The PDK used here is ASAP7 with modified .lib files: the timing, capacitance and power values were changed, while the .lef, .gds and wire RC files are unchanged. All results below are for the modified .lib, and differ from what the original PDK gives.

`config.mk`:
```
export PLATFORM = asap7
export DESIGN_NAME = downsampler_2x2_flat
export DESIGN_NICKNAME = d
export VERILOG_FILES = /design/src/rtl/downsampler_2x2_pkg.sv /design/src/rtl/downsampler_2x2_if.sv /design/src/rtl/downsampler_linebuf.sv /design/src/rtl/downsampler_2x2.sv /design/src/flat_wrapper.sv
export SDC_FILE = /design/constraint.sdc
export NUM_CORES = 2
export LEC_CHECK = 0
export BUFFER_PORTS_ARGS = -buffer_cell BUFx2_ASAP7_75t_R
export CELL_PAD_IN_SITES_DETAIL_PLACEMENT = 0
export CELL_PAD_IN_SITES_GLOBAL_PLACEMENT = 1
export CORE_MARGIN = 2
export CORE_UTILIZATION = 47
export CORNER = WC
export CTS_BUF_LIST = BUFx4_ASAP7_75t_R
export CTS_CLUSTER_SIZE = 25
export DETAILED_ROUTE_END_ITERATION = 10
export PLACE_DENSITY = 0.76
export SLEW_MARGIN = 25
export SYNTH_ARGS = -nofsm -noshare
export SYNTH_HDL_FRONTEND = slang
export SYNTH_SLANG_ARGS = --single-unit
export WC_NLDM_LIB_FILES = /design/modified/asap7sc7p5t_AO_RVT_SS_nldm_211120.lib /design/modified/asap7sc7p5t_INVBUF_RVT_SS_nldm_220122.lib /design/modified/asap7sc7p5t_OA_RVT_SS_nldm_211120.lib /design/modified/asap7sc7p5t_SIMPLE_RVT_SS_nldm_211120.lib /design/modified/asap7sc7p5t_SEQ_RVT_SS_nldm_220123.lib
```
`constraint.sdc`:
```
# times in ps, capacitances in fF
create_clock -name clock -period 930 [get_ports clock]
set_input_delay 186 -clock clock [delete_from_list [all_inputs] [get_ports clock]]
set_output_delay 186 -clock clock [all_outputs]
set_load 5 [all_outputs]
```
`src/rtl/downsampler_2x2_pkg.sv`:
```
// Shared defaults for the 2x2 decimation stage of the sampling pyramid.
// OUT_W/OUT_H are also used by the downstream upsampler stage.
package downsampler_2x2_pkg;

    localparam int DEF_DATA_W = 8;
    localparam int DEF_IN_W   = 800;
    localparam int DEF_IN_H   = 600;
    localparam int DEF_CNT_W  = 10;
    localparam int DEF_OUT_W  = DEF_IN_W / 2;
    localparam int DEF_OUT_H  = DEF_IN_H / 2;

endpackage

```
`src/rtl/downsampler_2x2_if.sv`:
```
// Pixel-stream interface: raster input (valid/din) and decimated output with coordinates.
interface downsampler_2x2_if
    import downsampler_2x2_pkg::*;
#(
    parameter int DATA_W = DEF_DATA_W,
    parameter int CNT_W  = DEF_CNT_W
);

    logic              valid;
    logic [DATA_W-1:0] din;
    logic [DATA_W-1:0] dataout;
    logic              validout;
    logic [CNT_W-1:0]  rownum;
    logic [CNT_W-1:0]  colnum;

    modport master (
        output valid, din,
        input  dataout, validout, rownum, colnum
    );

    modport slave (
        input  valid, din,
        output dataout, validout, rownum, colnum
    );

endinterface

```
`src/rtl/downsampler_linebuf.sv`:
```
// Simple dual-port line buffer holding horizontal pair sums of the previous even row.
// Synchronous write, registered read; read data holds until the next read.
module downsampler_linebuf #(
    parameter int DEPTH = 400,
    parameter int WIDTH = 9,
    parameter int AW    = 9
) (
    input  logic             clock,
    input  logic             we,
    input  logic [AW-1:0]    waddr,
    input  logic [WIDTH-1:0] wdata,
    input  logic             re,
    input  logic [AW-1:0]    raddr,
    output logic [WIDTH-1:0] rdata
);

    logic [WIDTH-1:0] mem [DEPTH];
    logic [WIDTH-1:0] rdata_q;

    // NOTE: the array has no reset so it maps onto block RAM; every entry is written on an even row before it is read.
    always_ff @(posedge clock) begin
        if (we) begin
            mem[waddr] <= wdata;
        end
        if (re) begin
            rdata_q <= mem[raddr];
        end
    end

    assign rdata = rdata_q;

endmodule

```
`src/rtl/downsampler_2x2.sv`:
```
// Decimates a raster stream by 2 in each axis; each output is the rounded mean of a 2x2 block.
// Even rows store horizontal pair sums in the line buffer; odd rows combine and emit.
module downsampler_2x2
    import downsampler_2x2_pkg::*;
#(
    parameter int DATA_W = DEF_DATA_W,
    parameter int IN_W   = DEF_IN_W,
    parameter int IN_H   = DEF_IN_H,
    parameter int CNT_W  = DEF_CNT_W
) (
    input logic               clock,
    input logic               reset_n,
    downsampler_2x2_if.slave  px
);

    localparam int OUT_W = IN_W / 2;
    localparam int AW    = (OUT_W > 1) ? $clog2(OUT_W) : 1;

    logic [CNT_W-1:0]  in_col_q, in_col_d;
    logic [CNT_W-1:0]  in_row_q, in_row_d;
    logic [DATA_W:0]   hsum_q, hsum_d;
    logic [DATA_W-1:0] dataout_q, dataout_d;
    logic              validout_q, validout_d;
    logic [CNT_W-1:0]  rownum_q, rownum_d;
    logic [CNT_W-1:0]  colnum_q, colnum_d;

    logic [DATA_W:0]   pair;
    logic [DATA_W:0]   lb_rdata;
    logic [DATA_W+1:0] total;
    logic [AW-1:0]     k;
    logic              col_odd, row_odd, lb_we, lb_re;

    assign col_odd = in_col_q[0];
    assign row_odd = in_row_q[0];
    assign k       = in_col_q[AW:1];
    assign pair    = hsum_q + {1'b0, px.din};
    assign total   = {1'b0, pair} + {1'b0, lb_rdata};

    // The odd-row read is issued on the even beat so the data is ready by the odd beat.
    assign lb_we = px.valid & col_odd & ~row_odd;
    assign lb_re = px.valid & ~col_odd & row_odd;

    downsampler_linebuf #(
        .DEPTH (OUT_W),
        .WIDTH (DATA_W + 1),
        .AW    (AW)
    ) u_linebuf (
        .clock (clock),
        .we    (lb_we),
        .waddr (k),
        .wdata (pair),
        .re    (lb_re),
        .raddr (k),
        .rdata (lb_rdata)
    );

    always_comb begin
        // NOTE: every signal gets a default first so no path leaves it unassigned and infers a latch.
        in_col_d   = in_col_q;
        in_row_d   = in_row_q;
        hsum_d     = hsum_q;
        validout_d = 1'b0;
        dataout_d  = dataout_q;
        rownum_d   = rownum_q;
        colnum_d   = colnum_q;
        if (px.valid) begin
            if (!col_odd) begin
                hsum_d = {1'b0, px.din};
            end else if (row_odd) begin
                validout_d = 1'b1;
                dataout_d  = DATA_W'((total + (DATA_W + 2)'(2)) >> 2);
                rownum_d   = in_row_q >> 1;
                colnum_d   = in_col_q >> 1;
            end
            // Output coordinates above are taken from the pre-wrap counters.
            if (in_col_q == CNT_W'(IN_W - 1)) begin
                in_col_d = '0;
                in_row_d = (in_row_q == CNT_W'(IN_H - 1)) ? '0 : in_row_q + CNT_W'(1);
            end else begin
                in_col_d = in_col_q + CNT_W'(1);
            end
        end
    end

    // NOTE: sequential state uses non-blocking assignments so all registers update from pre-edge values.
    always_ff @(posedge clock or negedge reset_n) begin
        if (!reset_n) begin
            in_col_q   <= '0;
            in_row_q   <= '0;
            hsum_q     <= '0;
            dataout_q  <= '0;
            validout_q <= 1'b0;
            rownum_q   <= '0;
            colnum_q   <= '0;
        end else begin
            in_col_q   <= in_col_d;
            in_row_q   <= in_row_d;
            hsum_q     <= hsum_d;
            dataout_q  <= dataout_d;
            validout_q <= validout_d;
            rownum_q   <= rownum_d;
            colnum_q   <= colnum_d;
        end
    end

    assign px.dataout  = dataout_q;
    assign px.validout = validout_q;
    assign px.rownum   = rownum_q;
    assign px.colnum   = colnum_q;

endmodule

```
`src/flat_wrapper.sv`:
```
// flat-port wrapper written by rule: the top's interface ports become plain ports
module downsampler_2x2_flat import downsampler_2x2_pkg::*;
#(
    parameter int DATA_W = DEF_DATA_W,
    parameter int IN_W   = DEF_IN_W,
    parameter int IN_H   = DEF_IN_H,
    parameter int CNT_W  = DEF_CNT_W
)
  (clock, reset_n, px_valid, px_din, px_dataout, px_validout, px_rownum, px_colnum);
  downsampler_2x2_if #(.DATA_W(DATA_W), .CNT_W(CNT_W)) px_i ();
  input logic clock;
  input logic reset_n;
  input wire logic [$bits(px_i.valid)-1:0] px_valid;
  input wire logic [$bits(px_i.din)-1:0] px_din;
  output wire logic [$bits(px_i.dataout)-1:0] px_dataout;
  output wire logic [$bits(px_i.validout)-1:0] px_validout;
  output wire logic [$bits(px_i.rownum)-1:0] px_rownum;
  output wire logic [$bits(px_i.colnum)-1:0] px_colnum;
  assign px_i.valid = px_valid;
  assign px_i.din = px_din;
  assign px_dataout = px_i.dataout;
  assign px_validout = px_i.validout;
  assign px_rownum = px_i.rownum;
  assign px_colnum = px_i.colnum;
  downsampler_2x2 #(.DATA_W(DATA_W), .IN_W(IN_W), .IN_H(IN_H), .CNT_W(CNT_W)) u_core (.clock(clock), .reset_n(reset_n), .px(px_i));
endmodule
```
`asap7_excerpts/config.mk`:
```
# Excerpt of asap7/config.mk
# The design's config.mk overrides what is set with ?=.
export DONT_USE_CELLS          = *x1p*_ASAP7* *xp*_ASAP7*
export DONT_USE_CELLS          += SDF* ICG*
export PLACE_DENSITY ?= 0.60
export MIN_ROUTING_LAYER       ?= M2
export MIN_CLK_ROUTING_LAYER   ?= M4
export MAX_ROUTING_LAYER       ?= M7
```
`asap7_excerpts/tech.lef`:
```
# Excerpt of asap7/lef/asap7_tech_1x_201209.lef
LAYER M2
  TYPE ROUTING ;
  DIRECTION HORIZONTAL ;
  WIDTH 0.018 ;
  PITCH 0.045 0.036 ;
END M2
LAYER M3
  TYPE ROUTING ;
  DIRECTION VERTICAL ;
  PITCH 0.036 ;
  WIDTH 0.018 ;
END M3
LAYER M4
  TYPE ROUTING ;
  DIRECTION HORIZONTAL ;
  PITCH 0.048 ;
  WIDTH 0.024 ;
END M4
LAYER M5
  TYPE ROUTING ;
  DIRECTION VERTICAL ;
  PITCH 0.048 ;
  WIDTH 0.024 ;
END M5
LAYER M6
  TYPE ROUTING ;
  DIRECTION HORIZONTAL ;
  PITCH 0.064 ;
  WIDTH 0.032 ;
END M6
LAYER M7
  TYPE ROUTING ;
  DIRECTION VERTICAL ;
  PITCH 0.064 ;
  WIDTH 0.032 ;
  TYPE ROUTING ;
  DIRECTION VERTICAL ;
END M7
# Excerpt of asap7/lef/asap7sc7p5t_28_R_1x_220121a.lef
SITE asap7sc7p5t
  CLASS CORE ;
  SIZE 0.054 BY 0.270 ;
END asap7sc7p5t
```
`asap7_excerpts/setRC.tcl`:
```
# Excerpt of asap7/setRC.tcl
# kohm/um and fF/um, for estimates until the routed wires are extracted.
set_layer_rc -layer M2 -resistance 4.62311E-02 -capacitance 1.84542E-01
set_layer_rc -layer M3 -resistance 3.63251E-02 -capacitance 1.53955E-01
set_layer_rc -layer M4 -resistance 2.03083E-02 -capacitance 1.89434E-01
set_layer_rc -layer M5 -resistance 1.93005E-02 -capacitance 1.71593E-01
set_layer_rc -layer M6 -resistance 1.18619E-02 -capacitance 1.76146E-01
set_layer_rc -layer M7 -resistance 1.25311E-02 -capacitance 1.47030E-01
set_wire_rc -signal -resistance 3.23151E-02 -capacitance 1.73323E-01
set_wire_rc -clock -resistance 5.13971E-02 -capacitance 1.44549E-01
```
`asap7_excerpts/modified/cells.lib`:
```
/* modified .lib (not the original values) */
/* An excerpt, not the whole library; the values are the modified ones that the flow read. Cells:
   for some kinds of gate, the type with the most instances after synthesis. Some cells of the worst
   setup path after layout are included. Some of that path's arcs have their delay table, with only
   the index points near the path's slews and loads. Where several tables fit an arc's edges, the
   slowest sets its delay; tables that set no delay on this path are left out. The other tables are
   samples, cut to their first index points. Units and nominal conditions, the same in each file,
   are given once. Everything else is left out. */
/* /design/modified/asap7sc7p5t_AO_RVT_SS_nldm_211120.lib (modified) */
library (asap7sc7p5t_AO_RVT_SS_nldm_211120) {
  delay_model : table_lookup;
  capacitive_load_unit (1,ff);
  leakage_power_unit : "1pW";
  time_unit : "1ps";
  voltage_unit : "1V";
  input_threshold_pct_fall : 50;
  input_threshold_pct_rise : 50;
  nom_voltage : 0.63;
  output_threshold_pct_fall : 50;
  output_threshold_pct_rise : 50;
  slew_lower_threshold_pct_fall : 10;
  slew_lower_threshold_pct_rise : 10;
  slew_upper_threshold_pct_fall : 90;
  slew_upper_threshold_pct_rise : 90;
  lu_table_template (delay_template_7x7_x1) {
    variable_1 : input_net_transition;
    variable_2 : total_output_net_capacitance;
  }
  power_lut_template (power_template_7x7_x1) {
    variable_1 : input_transition_time;
    variable_2 : total_output_net_capacitance;
  }
  cell (AO21x1_ASAP7_75t_R) {
    area : 0.08748;
    leakage_power () {
      value : 957.342;
    }
    pin (Y) {
      direction : output;
      function : "(A1 * A2) + (B)";
      timing () {
        related_pin : "B";
        timing_sense : positive_unate;
        timing_type : combinational;
        when : "(!A1 * A2)";
        cell_fall (delay_template_7x7_x1) {
          index_1 ("10, 20, 40, 80");
          index_2 ("0.72, 1.44");
          values ( \
            "38.4167, 43.8702", \
            "41.1828, 46.6499", \
            "46.7367, 52.2066", \
            "54.7522, 60.6186" \
          );
        }
      }
      internal_power () {
        related_pin : "B";
        when : "(!A1 * !A2)";
        rise_power (power_template_7x7_x1) {
          index_1 ("5, 10");
          index_2 ("0.72, 1.44, 2.88");
          values ( \
            "0.102384, 0.105742, 0.108309", \
            "0.0994179, 0.102906, 0.105716" \
          );
        }
      }
    }
    pin (A1) {
      direction : input;
      capacitance : 0.488781;
    }
    pin (A2) {
      direction : input;
      capacitance : 0.501839;
    }
    pin (B) {
      direction : input;
      capacitance : 0.502684;
    }
  }
}
/* /design/modified/asap7sc7p5t_INVBUF_RVT_SS_nldm_220122.lib (modified) */
library (asap7sc7p5t_INVBUF_RVT_SS_nldm_211120) {
  lu_table_template (delay_template_7x7_x1) {
    variable_1 : input_net_transition;
    variable_2 : total_output_net_capacitance;
  }
  cell (BUFx24_ASAP7_75t_R) {
    area : 0.4374;
    pin (Y) {
      direction : output;
      function : "A";
      timing () {
        related_pin : "A";
        timing_sense : positive_unate;
        timing_type : combinational;
        cell_fall (delay_template_7x7_x1) {
          index_1 ("10, 20, 40, 80, 160, 320");
          index_2 ("23.04, 46.08, 92.16");
          values ( \
            "29.2768, 34.3266, 42.8703", \
            "31.7063, 36.7638, 45.2981", \
            "36.9809, 42.04, 50.6225", \
            "46.3003, 51.3588, 59.9267", \
            "59.688, 65.2194, 74.1336", \
            "77.5753, 83.5618, 93.0976" \
          );
        }
      }
    }
    pin (A) {
      direction : input;
      capacitance : 2.68835;
    }
  }
  cell (BUFx2_ASAP7_75t_R) {
    area : 0.0729;
    leakage_power () {
      value : 1584.16;
    }
    pin (Y) {
      direction : output;
      function : "A";
    }
    pin (A) {
      direction : input;
      capacitance : 0.622995;
    }
  }
  cell (INVx11_ASAP7_75t_R) {
    area : 0.18954;
    pin (Y) {
      direction : output;
      function : "!A";
      timing () {
        related_pin : "A";
        timing_sense : negative_unate;
        timing_type : combinational;
        cell_fall (delay_template_7x7_x1) {
          index_1 ("40, 80, 160");
          index_2 ("46.08, 92.16");
          values ( \
            "47.7625, 72.8781", \
            "64.8238, 92.1376", \
            "89.0227, 125.809" \
          );
        }
      }
    }
    pin (A) {
      direction : input;
      capacitance : 6.80294;
    }
  }
  cell (INVx1_ASAP7_75t_R) {
    area : 0.04374;
    leakage_power () {
      value : 304.078;
    }
    pin (Y) {
      direction : output;
      function : "!A";
    }
    pin (A) {
      direction : input;
      capacitance : 0.671369;
    }
  }
}
/* /design/modified/asap7sc7p5t_OA_RVT_SS_nldm_211120.lib (modified) */
library (asap7sc7p5t_OA_RVT_SS_nldm_211120) {
  lu_table_template (delay_template_7x7_x1) {
    variable_1 : input_net_transition;
    variable_2 : total_output_net_capacitance;
  }
  cell (OA211x2_ASAP7_75t_R) {
    area : 0.11664;
    leakage_power () {
      value : 942.782;
    }
    pin (Y) {
      direction : output;
      function : "(A1 * B * C) + (A2 * B * C)";
      timing () {
        related_pin : "C";
        timing_sense : positive_unate;
        timing_type : combinational;
        when : "(A1 * A2 * B)";
        cell_fall (delay_template_7x7_x1) {
          index_1 ("80, 160, 320");
          index_2 ("1.44, 2.88");
          values ( \
            "103.42, 111.142", \
            "136.46, 144.793", \
            "183.541, 192.901" \
          );
        }
      }
    }
    pin (A1) {
      direction : input;
      capacitance : 0.49777;
    }
    pin (A2) {
      direction : input;
      capacitance : 0.529543;
    }
    pin (B) {
      direction : input;
      capacitance : 0.401436;
    }
    pin (C) {
      direction : input;
      capacitance : 0.412672;
    }
  }
}
/* /design/modified/asap7sc7p5t_SIMPLE_RVT_SS_nldm_211120.lib (modified) */
library (asap7sc7p5t_SIMPLE_RVT_SS_nldm_211120) {
  lu_table_template (delay_template_7x7_x1) {
    variable_1 : input_net_transition;
    variable_2 : total_output_net_capacitance;
  }
  power_lut_template (power_template_7x7_x1) {
    variable_1 : input_transition_time;
    variable_2 : total_output_net_capacitance;
  }
  cell (AND2x2_ASAP7_75t_R) {
    area : 0.08748;
    leakage_power () {
      value : 1422.83;
    }
    pin (Y) {
      direction : output;
      function : "(A * B)";
    }
    pin (A) {
      direction : input;
      capacitance : 0.554895;
    }
    pin (B) {
      direction : input;
      capacitance : 0.608081;
    }
  }
  cell (AND3x1_ASAP7_75t_R) {
    area : 0.08748;
    pin (Y) {
      direction : output;
      function : "(A * B * C)";
      timing () {
        related_pin : "C";
        timing_sense : positive_unate;
        timing_type : combinational;
        cell_fall (delay_template_7x7_x1) {
          index_1 ("20, 40");
          index_2 ("0.72, 1.44");
          values ( \
            "29.4868, 33.8348", \
            "36.4724, 40.8535" \
          );
        }
      }
    }
    pin (A) {
      direction : input;
      capacitance : 0.680348;
    }
    pin (B) {
      direction : input;
      capacitance : 0.633805;
    }
    pin (C) {
      direction : input;
      capacitance : 0.632825;
    }
  }
  cell (MAJx2_ASAP7_75t_R) {
    area : 0.13122;
    leakage_power () {
      value : 1560.58;
    }
    pin (Y) {
      direction : output;
      function : "(A * B) + (A * C) + (B * C)";
      timing () {
        related_pin : "A";
        timing_sense : positive_unate;
        timing_type : combinational;
        cell_rise (delay_template_7x7_x1) {
          index_1 ("5, 10");
          index_2 ("1.44, 2.88, 5.76");
          values ( \
            "28.8561, 34.2155, 43.4965", \
            "30.2442, 35.5887, 44.881" \
          );
        }
      }
    }
    pin (A) {
      direction : input;
      capacitance : 0.783791;
    }
    pin (B) {
      direction : input;
      capacitance : 1.47518;
    }
    pin (C) {
      direction : input;
      capacitance : 1.2445;
    }
  }
  cell (NAND2x1_ASAP7_75t_R) {
    area : 0.08748;
    leakage_power () {
      value : 530.348;
    }
    pin (Y) {
      direction : output;
      function : "(!A) + (!B)";
      timing () {
        related_pin : "A";
        timing_sense : negative_unate;
        timing_type : combinational;
        cell_rise (delay_template_7x7_x1) {
          index_1 ("5, 10");
          index_2 ("0.72, 1.44, 2.88");
          values ( \
            "16.002, 21.076, 31.0102", \
            "17.7597, 22.8772, 32.8527" \
          );
        }
      }
      internal_power () {
        related_pin : "B";
        rise_power (power_template_7x7_x1) {
          index_1 ("5, 10, 20");
          index_2 ("0.72, 1.44");
          values ( \
            "0.139351, 0.143709", \
            "0.133628, 0.139085", \
            "0.129183, 0.132127" \
          );
        }
      }
    }
    pin (A) {
      direction : input;
      capacitance : 0.869405;
    }
    pin (B) {
      direction : input;
      capacitance : 0.868977;
    }
  }
  cell (NOR2x1_ASAP7_75t_R) {
    area : 0.08748;
    leakage_power () {
      value : 622.164;
    }
    pin (Y) {
      direction : output;
      function : "(!A * !B)";
      timing () {
        related_pin : "A";
        timing_sense : negative_unate;
        timing_type : combinational;
        cell_rise (delay_template_7x7_x1) {
          index_1 ("5, 10");
          index_2 ("0.72, 1.44");
          values ( \
            "17.4309, 23.2435", \
            "19.471, 25.3267" \
          );
        }
      }
    }
    pin (A) {
      direction : input;
      capacitance : 1.25987;
    }
    pin (B) {
      direction : input;
      capacitance : 1.28058;
    }
  }
  cell (OR3x1_ASAP7_75t_R) {
    area : 0.08748;
    leakage_power () {
      value : 480.696;
    }
    pin (Y) {
      direction : output;
      function : "(A) + (B) + (C)";
    }
    pin (A) {
      direction : input;
      capacitance : 0.653523;
    }
    pin (B) {
      direction : input;
      capacitance : 0.607975;
    }
    pin (C) {
      direction : input;
      capacitance : 0.608595;
    }
  }
  cell (OR4x1_ASAP7_75t_R) {
    area : 0.10206;
    pin (Y) {
      direction : output;
      function : "(A) + (B) + (C) + (D)";
      timing () {
        related_pin : "B";
        timing_sense : positive_unate;
        timing_type : combinational;
        cell_fall (delay_template_7x7_x1) {
          index_1 ("40, 80");
          index_2 ("5.76, 11.52");
          values ( \
            "88.7401, 116.815", \
            "96.4222, 124.617" \
          );
        }
      }
    }
    pin (A) {
      direction : input;
      capacitance : 0.659246;
    }
    pin (B) {
      direction : input;
      capacitance : 0.606757;
    }
    pin (C) {
      direction : input;
      capacitance : 0.601965;
    }
    pin (D) {
      direction : input;
      capacitance : 0.624686;
    }
  }
  cell (TIEHIx1_ASAP7_75t_R) {
    area : 0.04374;
    leakage_power () {
      value : 0.959242;
    }
    pin (H) {
      direction : output;
      function : "1";
    }
  }
  cell (XNOR2x2_ASAP7_75t_R) {
    area : 0.16038;
    leakage_power () {
      value : 1738.38;
    }
    pin (Y) {
      direction : output;
      function : "(A * B) + (!A * !B)";
      timing () {
        related_pin : "A";
        timing_sense : positive_unate;
        timing_type : combinational;
        when : "B";
        cell_rise (delay_template_7x7_x1) {
          index_1 ("5, 10, 20");
          index_2 ("1.44, 2.88, 5.76");
          values ( \
            "27.0698, 32.0655, 40.6972", \
            "28.1932, 33.1907, 41.8233", \
            "30.4073, 35.3957, 44.031" \
          );
        }
      }
    }
    pin (A) {
      direction : input;
      capacitance : 1.10969;
    }
    pin (B) {
      direction : input;
      capacitance : 1.05631;
    }
  }
}
/* /design/modified/asap7sc7p5t_SEQ_RVT_SS_nldm_220123.lib (modified) */
library (asap7sc7p5t_SEQ_RVT_SS_nldm_220123) {
  lu_table_template (delay_template_7x7) {
    variable_1 : input_net_transition;
    variable_2 : total_output_net_capacitance;
  }
  power_lut_template (passive_power_template_7x1) {
    variable_1 : input_transition_time;
  }
  cell (DFFASRHQNx1_ASAP7_75t_R) {
    area : 0.37908;
    pin (QN) {
      direction : output;
      function : "IQN";
      timing () {
        related_pin : "CLK";
        timing_sense : non_unate;
        timing_type : rising_edge;
        cell_rise (delay_template_7x7) {
          index_1 ("10, 20, 40");
          index_2 ("5.76, 11.52");
          values ( \
            "82.4099, 108.791", \
            "84.9449, 111.323", \
            "89.6553, 116.076" \
          );
        }
      }
    }
    pin (CLK) {
      direction : input;
      capacitance : 0.564177;
    }
    pin (D) {
      direction : input;
      capacitance : 0.686154;
    }
    pin (RESETN) {
      direction : input;
      capacitance : 0.915233;
    }
    pin (SETN) {
      direction : input;
      capacitance : 1.33433;
    }
    ff (IQN,IQNN) {
      clear : "!SETN";
      clocked_on : "CLK";
      next_state : "!D";
      preset : "!RESETN";
    }
  }
  cell (DFFHQNx1_ASAP7_75t_R) {
    area : 0.2916;
    leakage_power () {
      value : 2172.29;
    }
    pin (QN) {
      direction : output;
      function : "IQN";
    }
    pin (CLK) {
      direction : input;
      capacitance : 0.580629;
      internal_power () {
        when : "(!D * !QN)";
        fall_power (passive_power_template_7x1) {
          index_1 ("5, 10, 20");
          values ( \
            "0.451302, 0.449199, 0.445102" \
          );
        }
      }
    }
    pin (D) {
      direction : input;
      capacitance : 0.682144;
    }
    ff (IQN,IQNN) {
      clocked_on : "CLK";
      next_state : "!D";
    }
  }
}
```
# results with the modified .lib
=== Use of the excerpt's cells after synthesis ===
{| class="wikitable"
|+ Cells by type
! library cell !! count !! total area (µm²)
|-
| DFFHQNx1 || 3,609 || 1,052.384
|-
| AO21x1 || 3,047 || 266.552
|-
| NAND2x1 || 2,950 || 258.066
|-
| INVx1 || 1,858 || 81.269
|-
| OA211x2 || 1,788 || 208.552
|-
| BUFx2 || 1,629 || 118.754
|-
| NOR2x1 || 1,188 || 103.926
|-
| AND2x2 || 899 || 78.645
|-
| OR3x1 || 882 || 77.157
|-
| AND3x1 || 854 || 74.708
|-
| DFFASRHQNx1 || 55 || 20.849
|-
| OR4x1 || 38 || 3.878
|-
| XNOR2x2 || 26 || 4.170
|-
| MAJx2 || 5 || 0.656
|-
| TIEHIx1 || 1 || 0.044
|-
| types not in the excerpt (34) || 2,045 || 213.320
|-
| total || 20,874 || 2,562.931
|}

=== Slew, load and delay along the final worst setup path ===
Extracted parasitics: loads include the wires, and delays are computed at the effective capacitance, not at the whole load.

* Kind: flip-flop to flip-flop
* Clock arrival at the launching flip-flop: 188.6 ps

{| class="wikitable"
|+ Arcs
! library cell !! arc !! transitions !! input wire delay (ps) !! slew at the input (ps) !! fanout !! output load (fF) !! cell delay (ps) !! arrival at the output (ps)
|-
| DFFASRHQNx1 || CLK->QN || rise->rise || 0.0 || 21.4 || 2 || 8.34 || 96.7 || 285.3
|-
| INVx11 || A->Y || rise->fall || 0.7 || 95.7 || 40 || 48.39 || 66.3 || 352.2
|-
| BUFx24 || A->Y || fall->fall || 11.4 || 95.1 || 15 || 12.56 || 45.9 || 409.5
|-
| BUFx24 || A->Y || fall->fall || 4.0 || 19.8 || 124 || 86.28 || 30.8 || 444.3
|-
| OA211x2 || C->Y || fall->fall || 71.0 || 222.4 || 1 || 1.21 || 153.4 || 668.7
|-
| OR3x1 || B->Y || fall->fall || 0.2 || 37.5 || 1 || 0.73 || 47.0 || 716.0
|-
| AND3x1 || C->Y || fall->fall || 0.1 || 21.6 || 1 || 0.86 || 30.8 || 746.9
|-
| OA21x2 || A2->Y || fall->fall || 0.1 || 19.6 || 1 || 4.13 || 60.8 || 807.7
|-
| OR4x1 || B->Y || fall->fall || 2.0 || 41.4 || 1 || 6.11 || 89.1 || 898.8
|-
| OR4x1 || C->Y || fall->fall || 4.1 || 78.6 || 1 || 0.57 || 63.6 || 966.6
|-
| AO21x1 || B->Y || fall->fall || 0.0 || 20.4 || 1 || 1.39 || 46.3 || 1,012.9
|-
| OA31x2 || A3->Y || fall->fall || 0.1 || 26.5 || 1 || 0.92 || 49.9 || 1,062.9
|}

* Arrival: 1,063.0 ps
* Data required time: 1,105.6 ps
* Setup slack: 42.6 ps

# results with the modified .lib
==> reports/results.ini <==
[detailed_routing]
wl_per_cell_um=3.021
drc=0
wirelength_um=65300
drt-initial-drc-count=4133
vias=183500
antenna_left=0
firstDrtPassIters=5
viasPerCell=8.490

[worst_setup_path]
required_ps=1106
cp-start-kind=flip-flop
path_max_fanout=124
critPathKind=reg -> reg
cp.arrival_ps=1063
end_kind=flip-flop
critPathMaxStageDelay_ps=153
crit_chain=INVx11 > BUFx24 > BUFx24 > OA211x2 > OR3x1 > AND3x1 > OA21x2 > OR4x1 > OR4x1 > AO21x1 > OA31x2
cpMaxStageDelayCell=OA211x2
path_delay_family=compound AO/OA/AOI/OAI gates
worst-path-buf-inv=3

[finish]
fin_area_mm2=0.002625
drive_gt1_frac=0.2975
areaGrowthSynthToFinish_pct=2.436
final_nets=20450
antenna_cells=0
final-instance-count-excl-fill=21620

[grt]
grt_usage=0.1232
grt_max_degree=139
grt_pass1_vias=154700
overflow=0
grt_pass1_wl_um=94160

[cts]
root_buffer=BUFx4
clkLatencyLatePin_ps=191
post_cts_resized=0
cts_buffers=635
h-tree-depth=6
cts.path.max_buffers=4
cts_tree=built
clock-sinks=3664
clk_pin_slew_worst_paths_ps=21

[sta]
fmax_mhz=1127
rsz0062_at_grt=false
setup_viol=0
worst-slew-pin-transition_ps=272.9
period_needed_ps=887.4
fin_ws_ps=42.62
hold_violations=0
hold_ws_ps=40.93
slew_viol_final=0
slew_headroom=0.1471
finalClockSkew_ps=18.25
period_share=0.9542

[die]
start_util=0.4731
rows=272
fp.dieW_um=77.84
die_area_mm2=0.006060
core_area_mm2=0.005417
ios=40
die_height_um=77.84

[logic_synthesis]
synth.most_common_cell=DFFHQNx1
avgSynthCellArea_um2=0.1228
syn_inst=20870
synth_common_cells=DFFHQNx1, AO21x1, NAND2x1, INVx1, OA211x2
synth_area_leaders=DFFHQNx1, AO21x1, NAND2x1
synth-async-reset-ratio=0.01501
synth_area_leader_cell=DFFHQNx1
synth_top_area_frac=0.4106
syn_area_mm2=0.002563
ys_warn_count=1
synth-main-ff-cell=DFFHQNx1
synth_cell_types=49
synth-seq-cells=3664
yosysSeqAreaShare=0.4188

[power]
p_leak_nw=20320
ir_drop_mv=3.008
powerDensity_mw_per_mm2=5158
power_w=0.01354

[place]
dp_slack_ps=3.004
dpl.hpwl_um=40300
dp_cells=20600
portBuffers=37
gp_congestion=0.5758
dpl_cell_area_mm2=0.002521

[status]
outcome=complete, no violations

[worst_hold_path]
min_path_type=in -> async

[run]
drv_cap=0

-- power by group --
part	internal [W]	switching (W)	leakage (nW)
sequential	0.00405	0.000131	7410
combinational	0.00250	0.00392	11600
clock	0.00134	0.00159	1310
-- path summary, 6_finish.rpt --
kind	from	to	slack [ps]	cells after the start
max in group asynchronous	reset_n	u_core.in_col_q[4]$_DFFE_PN0P_	747	4
max reg2reg	u_core.in_col_q[1]$_DFFE_PN0P_	u_core.u_linebuf.rdata[0]$_DFFE_PP_	43	11
min in group clock	px_valid	u_core.in_col_q[0]$_DFFE_PN0P_	49	2
min reg2reg	u_core.u_linebuf.mem[202][6]$_DFFE_PP_	u_core.u_linebuf.mem[202][6]$_DFFE_PP_	85	2
min	reset_n	u_core.px.rownum[0]$_DFFE_PN0P_	41	3
max	u_core.in_col_q[1]$_DFFE_PN0P_	u_core.u_linebuf.rdata[0]$_DFFE_PP_	43	11
-- registers in the layout, summed over array words and instances (netlist names) --
name and cells:
u_core.hsum_q 8, u_core.in_col_q 10, u_core.in_row_q 10, u_core.px.colnum 9, u_core.px.dataout 8, u_core.px.rownum 9
u_core.px.validout 1, u_core.u_linebuf.mem 3600, u_core.u_linebuf.rdata 9
-- area by class of cell --
class                      count  area (um2)
multi-input combinational  13670        1285
clock inverter                74       4.636
fill                       28060        2792
timing repair buffer         553       60.10
inverter                    1862       81.93
tie                           57       2.493
sequential                  3664        1073
tap                          818       23.85
clock buffer                 925       94.41
-- cell usage in the layout (no fill, tap or decap), types with 5 or more instances in the layout --
cell type	Yosys	layout
INVx2	3	56
AND4x1	12	12
OR4x1	38	38
XNOR2x2	26	26
OA211x2	1788	1788
BUFx24	0	9
TIEHIx1	1	55
BUFx3	46	100
OAI21x1	18	18
AND2x2	899	899
BUFx4	0	925
AO32x1	12	12
AND3x1	854	853
BUFx5	1	84
BUFx2	1629	240
DFFASRHQNx1	55	55
AO221x1	11	11
OR3x1	882	882
MAJx2	5	5
OA31x2	10	10
INVx1	1858	1853
BUFx6f	3	85
AO21x1	3047	3047
XOR2x2	7	7
BUFx16f	0	5
INVx3	1	17
AND2x4	32	32
OA21x2	1769	1769
NOR2x1	1188	1186
AO31x2	5	5
BUFx10	0	30
NAND2x1	2950	2949
DFFHQNx1	3609	3609
OR5x1	7	7
OR2x2	75	75
INVx4	0	7
-- worst reg2reg max path, delay by kind of cell (launching register included) --
family	cells	stage delay (ps)
AO/OA/AOI/OAI	4	382
flip-flops	1	97
AND/OR/NAND/NOR	4	237
buffers and inverters	3	159
-- cells by family (layout without fill, tap and decap cells) --
group | Yosys count | count (layout) | share of synthesized area
other | 2 | 57 | 0.00003413
and+or+nand+nor | 6946 | 6946 | 0.2384
AOI/OAI and AO/OA | 6677 | 6677 | 0.2602
adders and majority gates | 9 | 9 | 0.0005746
xor gates and xnor gates | 33 | 33 | 0.002065
DFF | 3664 | 3664 | 0.4188
buffers and inverters | 3543 | 3414 | 0.08002
-- what timing repair did --
item | in CTS | in global routing
hold buffers | 3 | 0
setup buffers | 0 | 0
hold endpoints to repair | 20 | 0
-- layer usage --
layer  part of all wire  up-vias  global-route usage  routed length (um)
M4                 0.10     1015             0.02470                6652
M2                 0.40   103300              0.3079               26180
M6             0.000046        0                   0                   3
M5                0.018        2             0.01602                1153
M3                 0.48    10350              0.2491               31320
M1                    -    68930                   -                   -
M7                    0        -                   0                   0
-- per-stage QoR --
stage               setup TNS (ps)    util
floorplan                   -18.34       -
global placement            -6.700  0.4652
detailed placement               0  0.4654
CTS                              0  0.4838
global route                     0  0.4846
finish                           0  0.4846
No activity file was read; power rests on OpenSTA's default activity.
